[src/rtl/pc_pkg.sv]
// Shared types and helpers for the fetch-address generator.
// The optional return-address stack is enabled by defining PC_RAS_EN.
package pc_pkg;

  localparam int unsigned MAX_ADDR_W = 64;

  typedef enum logic [1:0] {
    ST_BOOT,
    ST_RUN,
    ST_HALT
  } state_e;

  typedef enum logic [2:0] {
    SEL_TRAP,
    SEL_REDIR,
    SEL_RET,
    SEL_JUMP,
    SEL_HOLD,
    SEL_SEQ
  } sel_e;

  // Byte address to word address; callers truncate to their own width.
  function automatic logic [MAX_ADDR_W-3:0] byte_to_word(input logic [MAX_ADDR_W-1:0] byte_addr);
    return (MAX_ADDR_W-2)'(byte_addr >> 2);
  endfunction

endpackage

[src/rtl/pc_ras.sv]
// Circular return-address stack: push overwrites the oldest entry when full,
// depth count saturates at DEPTH. DEPTH must be a power of two.
module pc_ras
  import pc_pkg::*;
#(
  parameter int unsigned DEPTH = 4,
  parameter int unsigned W     = 30
) (
  input  logic         clk,
  input  logic         rst,
  input  logic         push_i,
  input  logic         pop_i,
  input  logic [W-1:0] push_data_i,
  output logic [W-1:0] top_o,
  output logic         empty_o,
  output logic         full_o
);

  localparam int unsigned PTR_W = $clog2(DEPTH);
  localparam int unsigned CNT_W = $clog2(DEPTH + 1);

  logic [W-1:0]     mem_q [DEPTH];
  logic [PTR_W-1:0] ptr_q, ptr_d;
  logic [PTR_W-1:0] top_ptr;
  logic [CNT_W-1:0] cnt_q, cnt_d;

  // ptr_q points at the next free slot; the top lives one below it.
  always_comb begin
    ptr_d = ptr_q;
    cnt_d = cnt_q;
    if (push_i) begin
      ptr_d = ptr_q + PTR_W'(1);
      if (cnt_q != CNT_W'(DEPTH)) begin
        cnt_d = cnt_q + CNT_W'(1);
      end
    end else if (pop_i && (cnt_q != '0)) begin
      ptr_d = ptr_q - PTR_W'(1);
      cnt_d = cnt_q - CNT_W'(1);
    end
  end

  always_ff @(posedge clk or posedge rst) begin
    if (rst) begin
      ptr_q <= '0;
      cnt_q <= '0;
    end else begin
      ptr_q <= ptr_d;
      cnt_q <= cnt_d;
    end
  end

  always_ff @(posedge clk) begin
    if (push_i) begin
      mem_q[ptr_q] <= push_data_i;
    end
  end

  assign top_ptr = ptr_q - PTR_W'(1);
  assign top_o   = mem_q[top_ptr];
  assign empty_o = (cnt_q == '0);
  assign full_o  = (cnt_q == CNT_W'(DEPTH));

endmodule

[src/rtl/pc_gen.sv]
// Fetch PC generator with boot/halt sequencing and next-PC priority select.
// Define PC_RAS_EN to build the return-address stack (pc_ras).
module pc_gen
  import pc_pkg::*;
#(
  parameter int unsigned       ADDR_W     = 32,
  parameter logic [ADDR_W-1:0] RESET_ADDR = '0,
  parameter logic [ADDR_W-1:0] TRAP_ADDR  = ADDR_W'('h80),
  parameter int unsigned       RAS_DEPTH  = 4
) (
  input  logic              clk,
  input  logic              rst,
  input  logic              stall,
  input  logic              halt_req,
  input  logic              trap,
  input  logic              redirect,
  input  logic [ADDR_W-3:0] redirect_addr,
  input  logic              jump,
  input  logic              call,
  input  logic              ret,
  input  logic [ADDR_W-3:0] id_pc,
  input  logic [ADDR_W-3:0] jump_addr,
  output logic [ADDR_W-3:0] pc,
  output logic              fetch_valid,
  output logic              ras_miss
);

  localparam int unsigned   WW       = ADDR_W - 2;
  localparam logic [WW-1:0] RESET_PC = WW'(byte_to_word(MAX_ADDR_W'(RESET_ADDR)));
  localparam logic [WW-1:0] TRAP_PC  = WW'(byte_to_word(MAX_ADDR_W'(TRAP_ADDR)));

  state_e        state_q, state_d;
  sel_e          sel;
  logic [WW-1:0] pc_q, pc_d;
  logic          fetch_valid_q, fetch_valid_d;
  logic          ras_miss_q, ras_miss_d;
  logic          ret_eff;
  logic [WW-1:0] ret_target;

  // State transition and next-PC source selection.
  always_comb begin
    state_d = state_q;
    sel     = SEL_HOLD;
    case (state_q)
      ST_BOOT: begin
        state_d = ST_RUN;
      end
      ST_RUN: begin
        if (halt_req) state_d = ST_HALT;
        if (trap)                      sel = SEL_TRAP;
        else if (redirect)             sel = SEL_REDIR;
        else if (stall || halt_req)    sel = SEL_HOLD;
        else if (ret_eff)              sel = SEL_RET;
        else if (jump)                 sel = SEL_JUMP;
        else                           sel = SEL_SEQ;
      end
      ST_HALT: begin
        if (!halt_req) state_d = ST_RUN;
        if (trap)          sel = SEL_TRAP;
        else if (redirect) sel = SEL_REDIR;
      end
      default: begin
        state_d = ST_BOOT;
      end
    endcase
  end

  always_comb begin
    pc_d = pc_q;
    case (sel)
      SEL_TRAP:  pc_d = TRAP_PC;
      SEL_REDIR: pc_d = redirect_addr;
      SEL_RET:   pc_d = ret_target;
      SEL_JUMP:  pc_d = jump_addr;
      SEL_SEQ:   pc_d = pc_q + WW'(1);
      default:   pc_d = pc_q;
    endcase
    fetch_valid_d = (state_d == ST_RUN) && !stall;
  end

`ifdef PC_RAS_EN
  logic          call_eff;
  logic          ras_push;
  logic          ras_pop;
  logic          ras_empty;
  logic          ras_full;
  logic [WW-1:0] ras_top;
  logic          unused_ras;

  // A call and a return together resolve as the call.
  assign call_eff   = jump & call;
  assign ret_eff    = ret & ~call_eff;
  assign ras_push   = (sel == SEL_JUMP) && call_eff;
  assign ras_pop    = (sel == SEL_RET) && !ras_empty;
  assign ret_target = ras_empty ? jump_addr : ras_top;
  assign ras_miss_d = (sel == SEL_RET) && ras_empty;
  assign unused_ras = ras_full;

  pc_ras #(
    .DEPTH (RAS_DEPTH),
    .W     (WW)
  ) u_ras (
    .clk         (clk),
    .rst         (rst),
    .push_i      (ras_push),
    .pop_i       (ras_pop),
    .push_data_i (id_pc + WW'(1)),
    .top_o       (ras_top),
    .empty_o     (ras_empty),
    .full_o      (ras_full)
  );
`else
  localparam int unsigned unused_ras_depth = RAS_DEPTH;
  logic unused_ras;

  assign ret_eff    = ret;
  assign ret_target = jump_addr;
  assign ras_miss_d = 1'b0;
  assign unused_ras = ^{call, id_pc};
`endif

  always_ff @(posedge clk or posedge rst) begin
    if (rst) begin
      state_q       <= ST_BOOT;
      pc_q          <= RESET_PC;
      fetch_valid_q <= 1'b0;
      ras_miss_q    <= 1'b0;
    end else begin
      state_q       <= state_d;
      pc_q          <= pc_d;
      fetch_valid_q <= fetch_valid_d;
      ras_miss_q    <= ras_miss_d;
    end
  end

  assign pc          = pc_q;
  assign fetch_valid = fetch_valid_q;
  assign ras_miss    = ras_miss_q;

endmodule
[config.mk]
export PLATFORM = ihp-sg13g2
export DESIGN_NAME = pc_gen
export DESIGN_NICKNAME = d
export VERILOG_FILES = /design/src/rtl/pc_pkg.sv /design/src/rtl/pc_ras.sv /design/src/rtl/pc_gen.sv
export SDC_FILE = /design/constraint.sdc
export NUM_CORES = 1
export LEC_CHECK = 0
export BUFFER_PORTS_ARGS = -buffer_cell sg13g2_buf_2
export CAP_MARGIN = 20
export CORE_MARGIN = 20
export CORE_UTILIZATION = 50
export CTS_CLUSTER_DIAMETER = 150
export CTS_CLUSTER_SIZE = 5
export DETAILED_ROUTE_END_ITERATION = 10
export HOLD_SLACK_MARGIN = 0.02
export MAX_ROUTING_LAYER = Metal4
export PLACE_DENSITY = 0.85
export SLEW_MARGIN = 20
export SYNTH_ARGS = -nofsm -noshare
export SYNTH_HDL_FRONTEND = slang
export SYNTH_SLANG_ARGS = --single-unit
[constraint.sdc]
create_clock -name clk -period 3.9 [get_ports clk]
set_input_delay 0.585 -clock clk [delete_from_list [all_inputs] [get_ports clk]]
set_output_delay 0.585 -clock clk [all_outputs]
set_load 0.02 [all_outputs]
==> results of run 1 <==
-- power groups by stage --
stage	Clock, mW	Sequential, mW	Combinational, mW
2_1_floorplan	0	0.738	0.301
3_3_place_gp	0	0.701	0.528
3_5_place_dp	0	0.705	0.544
4_1_cts	0.180	0.700	0.546
5_1_grt	0.196	0.712	0.605
6_report	0.179	0.701	0.548
-- cells by family (layout without fill, tap and decap cells) --
family                    Yosys count  count (layout)  share of synthesized area (%)
other                               1               1                          0.175
DFF                                33              33                           39.1
buffers and inverters              43             160                           6.66
and+or+nand+nor                    95              95                           22.9
xor gates and xnor gates            3               3                           1.05
AOI/OAI and AO/OA                 115             115                           30.2
-- sequential cells by signal (all words and copies together), names as in the netlist --
name	cells
pc	30
state_q	2
fetch_valid	1
-- layer usage --
| metal | vias up | wire length (microns) | GRT usage (%) |
|---|---|---|---|
| Metal5 | - | 0 | - |
| Metal1 | 1344 | - | - |
| Metal3 | 76 | 5220 | 14.3 |
| Metal2 | 1229 | 5780 | 22.7 |
| Metal4 | 0 | 330 | 0 |
-- path summary, 6_finish.rpt --
kind                                 start      to  slack [ns]  cells after the start
worst min register to register      pc[27]  pc[27]        0.33                      2
worst max-delay path              halt_req  pc[24]        1.88                      7
worst max register to register  state_q[0]  pc[24]        2.06                      6
max in group asynchronous              rst  pc[15]        2.41                      5
min in group asynchronous              rst  pc[25]        0.69                      2
worst min-delay path                pc[27]  pc[27]        0.33                      2
-- stage by stage --
step	setup slack, ns	hold slack [ns]	utilization, %
floorplan	2.32	0.294	-
global placement	1.68	0.307	63.9
detailed placement	1.67	0.318	63.9
CTS	1.88	0.329	66.0
global route	1.75	0.352	66.0
finish	1.88	0.326	66.0
-- tightest hold or removal path: stages, from the launching register on --
cell and delay, ns:
sg13g2_dfrbpq_1 0.20, sg13g2_nor2b_1 0.06, sg13g2_a221oi_1 0.04
-- final cells by class --
class	count	area, sq um
clock buffer	9	131
clock inverter	7	38.1
fill	418	2680
inverter	26	142
multi-input combinational	213	2240
sequential	33	1620
tie	1	7.26
timing repair buffer	118	1030
-- cells in the mapped netlist (all sizes together) --
| master | number | area share (%) |
|---|---|---|
| dfrbpq | 33 | 39 |
| nand2 | 11 | 2.0 |
| nor2 | 6 | 1.1 |
| tielo | 1 | 0.18 |
| o21ai | 36 | 7.9 |
| and3 | 5 | 1.5 |
| and4 | 4 | 1.4 |
| nand3 | 19 | 4.2 |
| a21o | 20 | 6.1 |
| a22oi | 47 | 12 |
| xor2 | 3 | 1.1 |
| and2 | 8 | 1.8 |
| buf | 17 | 3.2 |
| nand4 | 9 | 2.4 |
| a21oi | 3 | 0.66 |
| nand2b | 2 | 0.44 |
| nor4 | 6 | 1.8 |
| nor3 | 6 | 1.7 |
| or2 | 4 | 0.88 |
| a221oi | 9 | 3.2 |
| nor2b | 12 | 2.6 |
| inv | 26 | 3.4 |
| or4 | 3 | 1.1 |
==> summary.json, run 1 <==
{
  "routed_via_density": {"value": 6.51},
  "design.die.area": {"value": 0.0172, "unit": "sq mm"},
  "design.portCount": {"value": 131},
  "finalHoldViolCount": {"value": 0},
  "cts_hold_buffers": {"value": 0},
  "cts_resized": {"value": 0},
  "cts_max_level": {"value": 3},
  "max-clock-path-buffers": {"value": 2},
  "drv_slew": {"value": 0},
  "crit_share_post_route": {"value": 51.7, "unit": "%"},
  "fin_skew": {"value": 0.00625, "unit": "ns"},
  "layout_min_cycle_time": {"value": 2.02, "unit": "ns"},
  "diodes": {"value": 0},
  "critical_path_cell_with_the_highest_stage_delay": {"value": "sg13g2_nor4_1"},
  "layoutNonFillerInstCount": {"value": 407},
  "power.ir.vdd_worst": {"value": 2.35, "unit": "mV"},
  "critical_path_arrival": {"value": 2.12, "unit": "ns"},
  "drc": {"value": 0},
  "worstMarginPinSlew": {"value": 0.737, "unit": "ns"},
  "worst-path-buf-inv": {"value": 2},
  "syn_avg_cell_area": {"value": 14.3, "unit": "sq um"},
  "num_tap_cells": {"value": 0},
  "clock_power_share": {"value": 12.5, "unit": "%"},
  "max_slew_margin": {"value": 70.6, "unit": "%"},
  "synth.ff_latch_count": {"value": 33},
  "worst_setup_path_end_kind": {"value": "register"},
  "internal_power": {"value": 0.912, "unit": "mW"},
  "design_area": {"value": 0.00521, "unit": "sq mm"},
  "grt_setup_unrepaired": {"value": "false"},
  "combPwrFrac": {"value": 38.4, "unit": "%"},
  "finalPower": {"value": 1.43, "unit": "mW"},
  "cts_post_setup_buffers_inserted": {"value": 0},
  "floorplan.die.height": {"value": 131, "unit": "microns"},
  "dpl_cell_area": {"value": 0.00504, "unit": "sq mm"},
  "critPathMaxStageDelay": {"value": 0.62, "unit": "ns"},
  "antenna_found_initial": {"value": 0},
  "clk_root_buffer_cell": {"value": "sg13g2_buf_4"},
  "syn_area": {"value": 0.00414, "unit": "sq mm"},
  "critical_path.max_fanout": {"value": 8},
  "mostFrequentLayoutCell": {"value": "sg13g2_buf_2"},
  "outcome": {"value": "finished, final reports clean"},
  "finalSetupViolCount": {"value": 0},
  "route.vias.total": {"value": 2649},
  "yosysWarnings": {"value": 1},
  "worst_skew_pair.late_latency": {"value": 0.23, "unit": "ns"},
  "firstDrtPassIters": {"value": 4},
  "p_sw_share": {"value": 36.0, "unit": "%"},
  "post_route_cells_drive_above_1_share": {"value": 27.5, "unit": "%"},
  "grt_first_pass_wirelength": {"value": 17400, "unit": "microns"},
  "tritoncts": {"value": "built"},
  "power_per_cell_area": {"value": 274, "unit": "mW/mm^2"},
  "total_cts_buffers": {"value": 9},
  "crit_path_cell_trace": {"value": "buf_2 > or2_1 > nor4_1 > buf_1 > a22oi_1 > a21o_1 > a22oi_1"},
  "achievable-frequency": {"value": 0.496, "unit": "GHz"},
  "worstSetupStartpointType": {"value": "input pin"},
  "synth_cell_type_count": {"value": 28},
  "flow.area_growth_from_synthesis": {"value": 25.8, "unit": "%"},
  "place.detailed.instances": {"value": 391},
  "antenna_violating_nets_post_route": {"value": 0},
  "drt-initial-drc-count": {"value": 158},
  "sequentialPowerShare": {"value": 49.1, "unit": "%"},
  "cts.clk_slew.worst_paths": {"value": 0.04, "unit": "ns"},
  "initial_utilization": {"value": 52.5, "unit": "%"},
  "layout_common_cells": {"value": "sg13g2_buf_2, sg13g2_a22oi_1, sg13g2_o21ai_1, sg13g2_inv_1, sg13g2_dfrbpq_1"},
  "p_leak": {"value": 194, "unit": "nW"},
  "core.rowCount": {"value": 23},
  "die_width": {"value": 131, "unit": "microns"},
  "grt_pass1_vias": {"value": 2666},
  "pin_count_of_the_biggest_net_entering_global_routing": {"value": 9},
  "wire_per_inst": {"value": 27.8, "unit": "microns"},
  "path_class": {"value": "input pin to register"},
  "worstHoldPathType": {"value": "register to register"},
  "core-area": {"value": 0.00789, "unit": "sq mm"},
  "timing.critical_path.mode_cell": {"value": "sg13g2_a22oi_1"},
  "global_route.overflow_total": {"value": 0},
  "synthesis.nets": {"value": 389},
  "max_fanout_violation_count": {"value": 0},
  "critical_path_required_time": {"value": 4.00, "unit": "ns"},
  "cp_top_family": {"value": "simple AND/OR/NAND/NOR gates"},
  "drt_wl_total": {"value": 11300, "unit": "microns"},
  "total_routing_usage_gr": {"value": 12.5, "unit": "%"},
  "numClockSinks": {"value": 33},
  "sw_pwr": {"value": 0.514, "unit": "mW"},
  "port_bufs": {"value": 98},
  "max_cap_violations": {"value": 0},
  "routabilityCongestion": {"value": 0.706},
  "synthCells": {"value": 290},
  "final_nets": {"value": 501},
  "ys_seq_area_share": {"value": 39.1, "unit": "%"},
  "aggregate_negative_setup_slack": {"value": 0, "unit": "ns"},
  "detailedPlacementHpwl": {"value": 9180, "unit": "microns"}
}
Note: power is estimated with default switching activity, not from simulation.
==> inputs of run 2 (changes only) <==
- ABC_AREA: not set -> 1
- CORE_UTILIZATION: 50 -> 46
- PLACE_DENSITY: 0.85 -> 0.81
- clock period: 3.9 -> 1.9 ns (I/O delays scaled with it)
==> run 2 against run 1 <==
Net effect:
- the run now ends with negative setup slack unresolved
- combinational power rose to 3.2 times the previous value
- clock power increased by 100%
- core utilization is 0.061 points lower
- synthesized cell count shrank 6.6%
- global-route usage is 0.67 points lower
- die area shrank 1.5%
- setup slack worse by 2.2 ns
- design area down 1.1%
- clock-buffer cell count unchanged
- largest cell class unchanged
- largest power group is now combinational logic
==> summary.json, run 2 <==
{
  "outcome": {"value": "complete, but fails checks"},
  "failed_checks": {"value": "negative setup slack"},
  "post_synth_most_frequent_cells": {"value": "sg13g2_inv_1, sg13g2_dfrbpq_1, sg13g2_nand2_1"},
  "drt_wl_total": {"value": 10400, "unit": "microns", "change": "-7.8%"},
  "cp_top_family": {"value": "simple AND/OR/NAND/NOR gates"},
  "area_fraction_of_the_dominant_cell_type_after_synthesis": {"value": 43.4, "unit": "%", "change": "+4.3 points"},
  "wire_per_inst": {"value": 24.4, "unit": "microns", "change": "-12%"},
  "worst_skew_pair.late_latency": {"value": 0.22, "unit": "ns", "change": "about the same"},
  "core.rowCount": {"value": 23, "change": "unchanged"},
  "fin_skew": {"value": 0.00605, "unit": "ns", "change": "-0.000206 ns"},
  "firstDrtPassIters": {"value": 4, "change": "unchanged"},
  "clk_root_buffer_cell": {"value": "sg13g2_buf_4"},
  "critPathMaxStageDelay": {"value": 0.19, "unit": "ns", "change": "-0.43 ns"},
  "pin_count_of_the_biggest_net_entering_global_routing": {"value": 9, "change": "unchanged"},
  "max_ffs_per_register": {"value": 30, "change": "unchanged"},
  "layout_common_cells": {"value": "sg13g2_buf_2, sg13g2_inv_1, sg13g2_buf_1, sg13g2_dfrbpq_1, sg13g2_a22oi_1"},
  "crit_path_cell_trace": {"value": "nand3_1 > nor3_2 > nand4_1 > nor3_2 > nand4_1 > nor3_2 > buf_1 > nand4_1 > nor3_2 > nand4_1 > nor3_2 > buf_2 > nand2_2 > nand2_2 > nand3_1 > a22oi_1"},
  "detailedPlacementHpwl": {"value": 8510, "unit": "microns", "change": "-7.3%"},
  "layout_min_cycle_time": {"value": 2.25, "unit": "ns"},
  "timing.critical_path.mode_cell": {"value": "sg13g2_nor3_2"},
  "route.vias.total": {"value": 2544, "change": "-4.0%"},
  "worstMarginPinSlew": {"value": 0.314, "unit": "ns", "change": "-0.423 ns"},
  "cts.clk_slew.worst_paths": {"value": 0.04, "unit": "ns", "change": "about the same"},
  "floorplan.die.height": {"value": 130, "unit": "microns", "change": "-0.74%"},
  "total_routing_usage_gr": {"value": 11.9, "unit": "%", "change": "-0.67 points"},
  "synth_ff_type": {"value": "sg13g2_dfrbpq_1"},
  "routedLengthmetal2": {"value": 5570, "unit": "microns", "change": "-3.8%"},
  "cts_max_level": {"value": 3, "change": "unchanged"},
  "max-clock-path-buffers": {"value": 2, "change": "unchanged"},
  "synthesis.nets": {"value": 370, "change": "-4.9%"},
  "synth_cell_type_count": {"value": 19, "change": "-32%"},
  "gr_metal4_demand_resource": {"value": 0.388, "unit": "%", "change": "+0.39 points"},
  "aggregate_negative_setup_slack": {"value": -2.22, "unit": "ns", "change": "-2.22 ns"},
  "synth.area.top_cells": {"value": "sg13g2_dfrbpq_1, sg13g2_a221oi_1, sg13g2_a22oi_1"},
  "finalPower": {"value": 3.69, "unit": "mW", "change": "+160%"},
  "design_area": {"value": 0.00515, "unit": "sq mm", "change": "-1.1%"},
  "syn_area": {"value": 0.00373, "unit": "sq mm", "change": "-9.9%"},
  "drv_slew": {"value": 0, "change": "unchanged"},
  "port_bufs": {"value": 98, "change": "unchanged"},
  "yosysMostFrequentCell": {"value": "sg13g2_inv_1"},
  "total_cts_buffers": {"value": 9, "change": "unchanged"},
  "gr-usage-metal3": {"value": 11.8, "unit": "%", "change": "-2.6 points"},
  "drt-initial-drc-count": {"value": 186, "change": "+18%"},
  "path_class": {"value": "register to register"},
  "synthCells": {"value": 271, "change": "-6.6%"},
  "layout.filler_cells": {"value": 413, "change": "-1.2%"},
  "grt_setup_unrepaired": {"value": "true"},
  "layoutNonFillerInstCount": {"value": 428, "change": "+5.2%"},
  "dp_worst_setup_slack": {"value": -0.296, "unit": "ns", "change": "-1.96 ns"},
  "worstSetupStartpointType": {"value": "register"},
  "timing.final.ws_setup": {"value": -0.346, "unit": "ns", "change": "-2.23 ns"},
  "tritoncts": {"value": "built"},
  "dpl_cell_area": {"value": 0.00486, "unit": "sq mm", "change": "-3.5%"},
  "antenna_violating_nets_post_route": {"value": 0, "change": "unchanged"},
  "p_leak": {"value": 196, "unit": "nW", "change": "+1.2%"},
  "critical_path.max_fanout": {"value": 4, "change": "-4"},
  "finalSetupViolCount": {"value": 9, "change": "+9"},
  "antenna_found_initial": {"value": 0, "change": "unchanged"},
  "power_per_cell_area": {"value": 716, "unit": "mW/mm^2", "change": "+160%"},
  "finalHoldViolCount": {"value": 0, "change": "unchanged"},
  "grt_most_used_layer": {"value": "Metal2"},
  "layout.core_utilization": {"value": 66.0, "unit": "%", "change": "about the same"},
  "initial_utilization": {"value": 47.8, "unit": "%", "change": "-4.7 points"},
  "critical_path_cell_with_the_highest_stage_delay": {"value": "sg13g2_dfrbpq_2"},
  "routed_via_density": {"value": 5.94, "change": "-8.7%"},
  "max_cap_violations": {"value": 0, "change": "unchanged"},
  "place.detailed.instances": {"value": 402, "change": "+2.8%"},
  "ys_seq_area_share": {"value": 43.4, "unit": "%", "change": "+4.3 points"},
  "power.ir.vdd_worst": {"value": 10.3, "unit": "mV", "change": "+340%"},
  "worstHoldPathType": {"value": "input pin to register"},
  "diodes": {"value": 0, "change": "unchanged"},
  "design.die.area": {"value": 0.0169, "unit": "sq mm", "change": "-1.5%"},
  "yosysWarnings": {"value": 1, "change": "unchanged"},
  "cts_hold_buffers": {"value": 0, "change": "unchanged"},
  "max_slew_margin": {"value": 87.5, "unit": "%", "change": "+17 points"},
  "worst_setup_path_end_kind": {"value": "register"},
  "achievable-frequency": {"value": 0.445, "unit": "GHz"},
  "post_route_cells_drive_above_1_share": {"value": 30.6, "unit": "%", "change": "+3.1 points"},
  "netlist.top_cell.by_area": {"value": "sg13g2_dfrbpq_1"},
  "worst-path-buf-inv": {"value": 2, "change": "unchanged"},
  "critical_path_arrival": {"value": 2.34, "unit": "ns", "change": "+0.22 ns"},
  "timing.hold.ws": {"value": 0.193, "unit": "ns", "change": "-0.133 ns"},
  "syn_avg_cell_area": {"value": 13.8, "unit": "sq um", "change": "-3.6%"},
  "global_route.overflow_total": {"value": 0, "change": "unchanged"},
  "flow.area_growth_from_synthesis": {"value": 38.1, "unit": "%"},
  "grt_first_pass_wirelength": {"value": 16200, "unit": "microns", "change": "-6.9%"},
  "num_tap_cells": {"value": 0, "change": "unchanged"},
  "routabilityCongestion": {"value": 0.699, "change": "-1.1%"},
  "synth.ff_latch_count": {"value": 33, "change": "unchanged"},
  "mostFrequentLayoutCell": {"value": "sg13g2_buf_2"},
  "grt_pass1_vias": {"value": 2502, "change": "-6.2%"},
  "design.portCount": {"value": 131, "change": "unchanged"},
  "final_nets": {"value": 522, "change": "+4.2%"},
  "drc": {"value": 0, "change": "unchanged"},
  "die_width": {"value": 130, "unit": "microns", "change": "-0.74%"},
  "grt_use_metal2": {"value": 23.5, "unit": "%", "change": "+0.81 points"},
  "core-area": {"value": 0.00780, "unit": "sq mm", "change": "-1.1%"},
  "wl_metal4": {"value": 644, "unit": "microns", "change": "+95%"},
  "max_fanout_violation_count": {"value": 0, "change": "unchanged"},
  "critical_path_required_time": {"value": 1.99, "unit": "ns", "change": "-2.01 ns"},
  "crit_share_post_route": {"value": 118, "unit": "%"},
  "numClockSinks": {"value": 33, "change": "unchanged"},
  "detailroute.wirelength.metal3": {"value": 4230, "unit": "microns", "change": "-19%"}
}
[run 2: repair_timing]
| action | CTS | global route |
|---|---|---|
| setup buffers | 15 | 8 |
| gates resized for setup | 8 | 8 |
| setup endpoints to repair | 7 | 15 |
| pin swaps | 7 | 12 |
[run 2: area by class of cell]
class	instances	area [sq um]	area share, %
repair buffers	156	1320	25.6
clock buffers	9	131	2.54
clock inverters	7	38.1	0.740
multi-input cells	172	1760	34.1
tie cells	1	7.26	0.141
inverters	50	276	5.36
flip-flops and latches	33	1620	31.5
[run 2: report_power, final]
part / internal [mW] / switching, mW
registers: 1.45 / 0.146
clock network: 0.184 / 0.174
logic: 0.658 / 1.08
total: 2.29 / 1.40
[run 2: cell families (layout without fill, tap and decap cells)]
logic type,Yosys count,count (layout),share of synthesized area [%]
AOI/OAI and AO/OA,76,76,23.8
xor gates and xnor gates,1,1,0.389
buffers and inverters,65,222,10.3
DFF,33,33,43.4
other,1,1,0.195
and+or+nand+nor,95,95,22.0
[run 2: routing by layer]
metal   vias to the layer above  share of wire (%)
Metal1                     1302                  -
Metal2                     1131                 53
Metal3                      111                 41
Metal4                        0                6.2
Metal5                        -                  0
[run 2: final timing paths]
kind                              from           to  slack (ns)  cells past startpoint
max in group asynchronous          rst        pc[2]        1.01                      4
min in group asynchronous          rst       pc[20]        0.39                      2
worst max-delay path             pc[1]       pc[26]       -0.35                     16
worst max register to register   pc[1]       pc[26]       -0.35                     16
worst min register to register  pc[27]       pc[27]        0.33                      2
worst min-delay path             stall  fetch_valid        0.19                      2
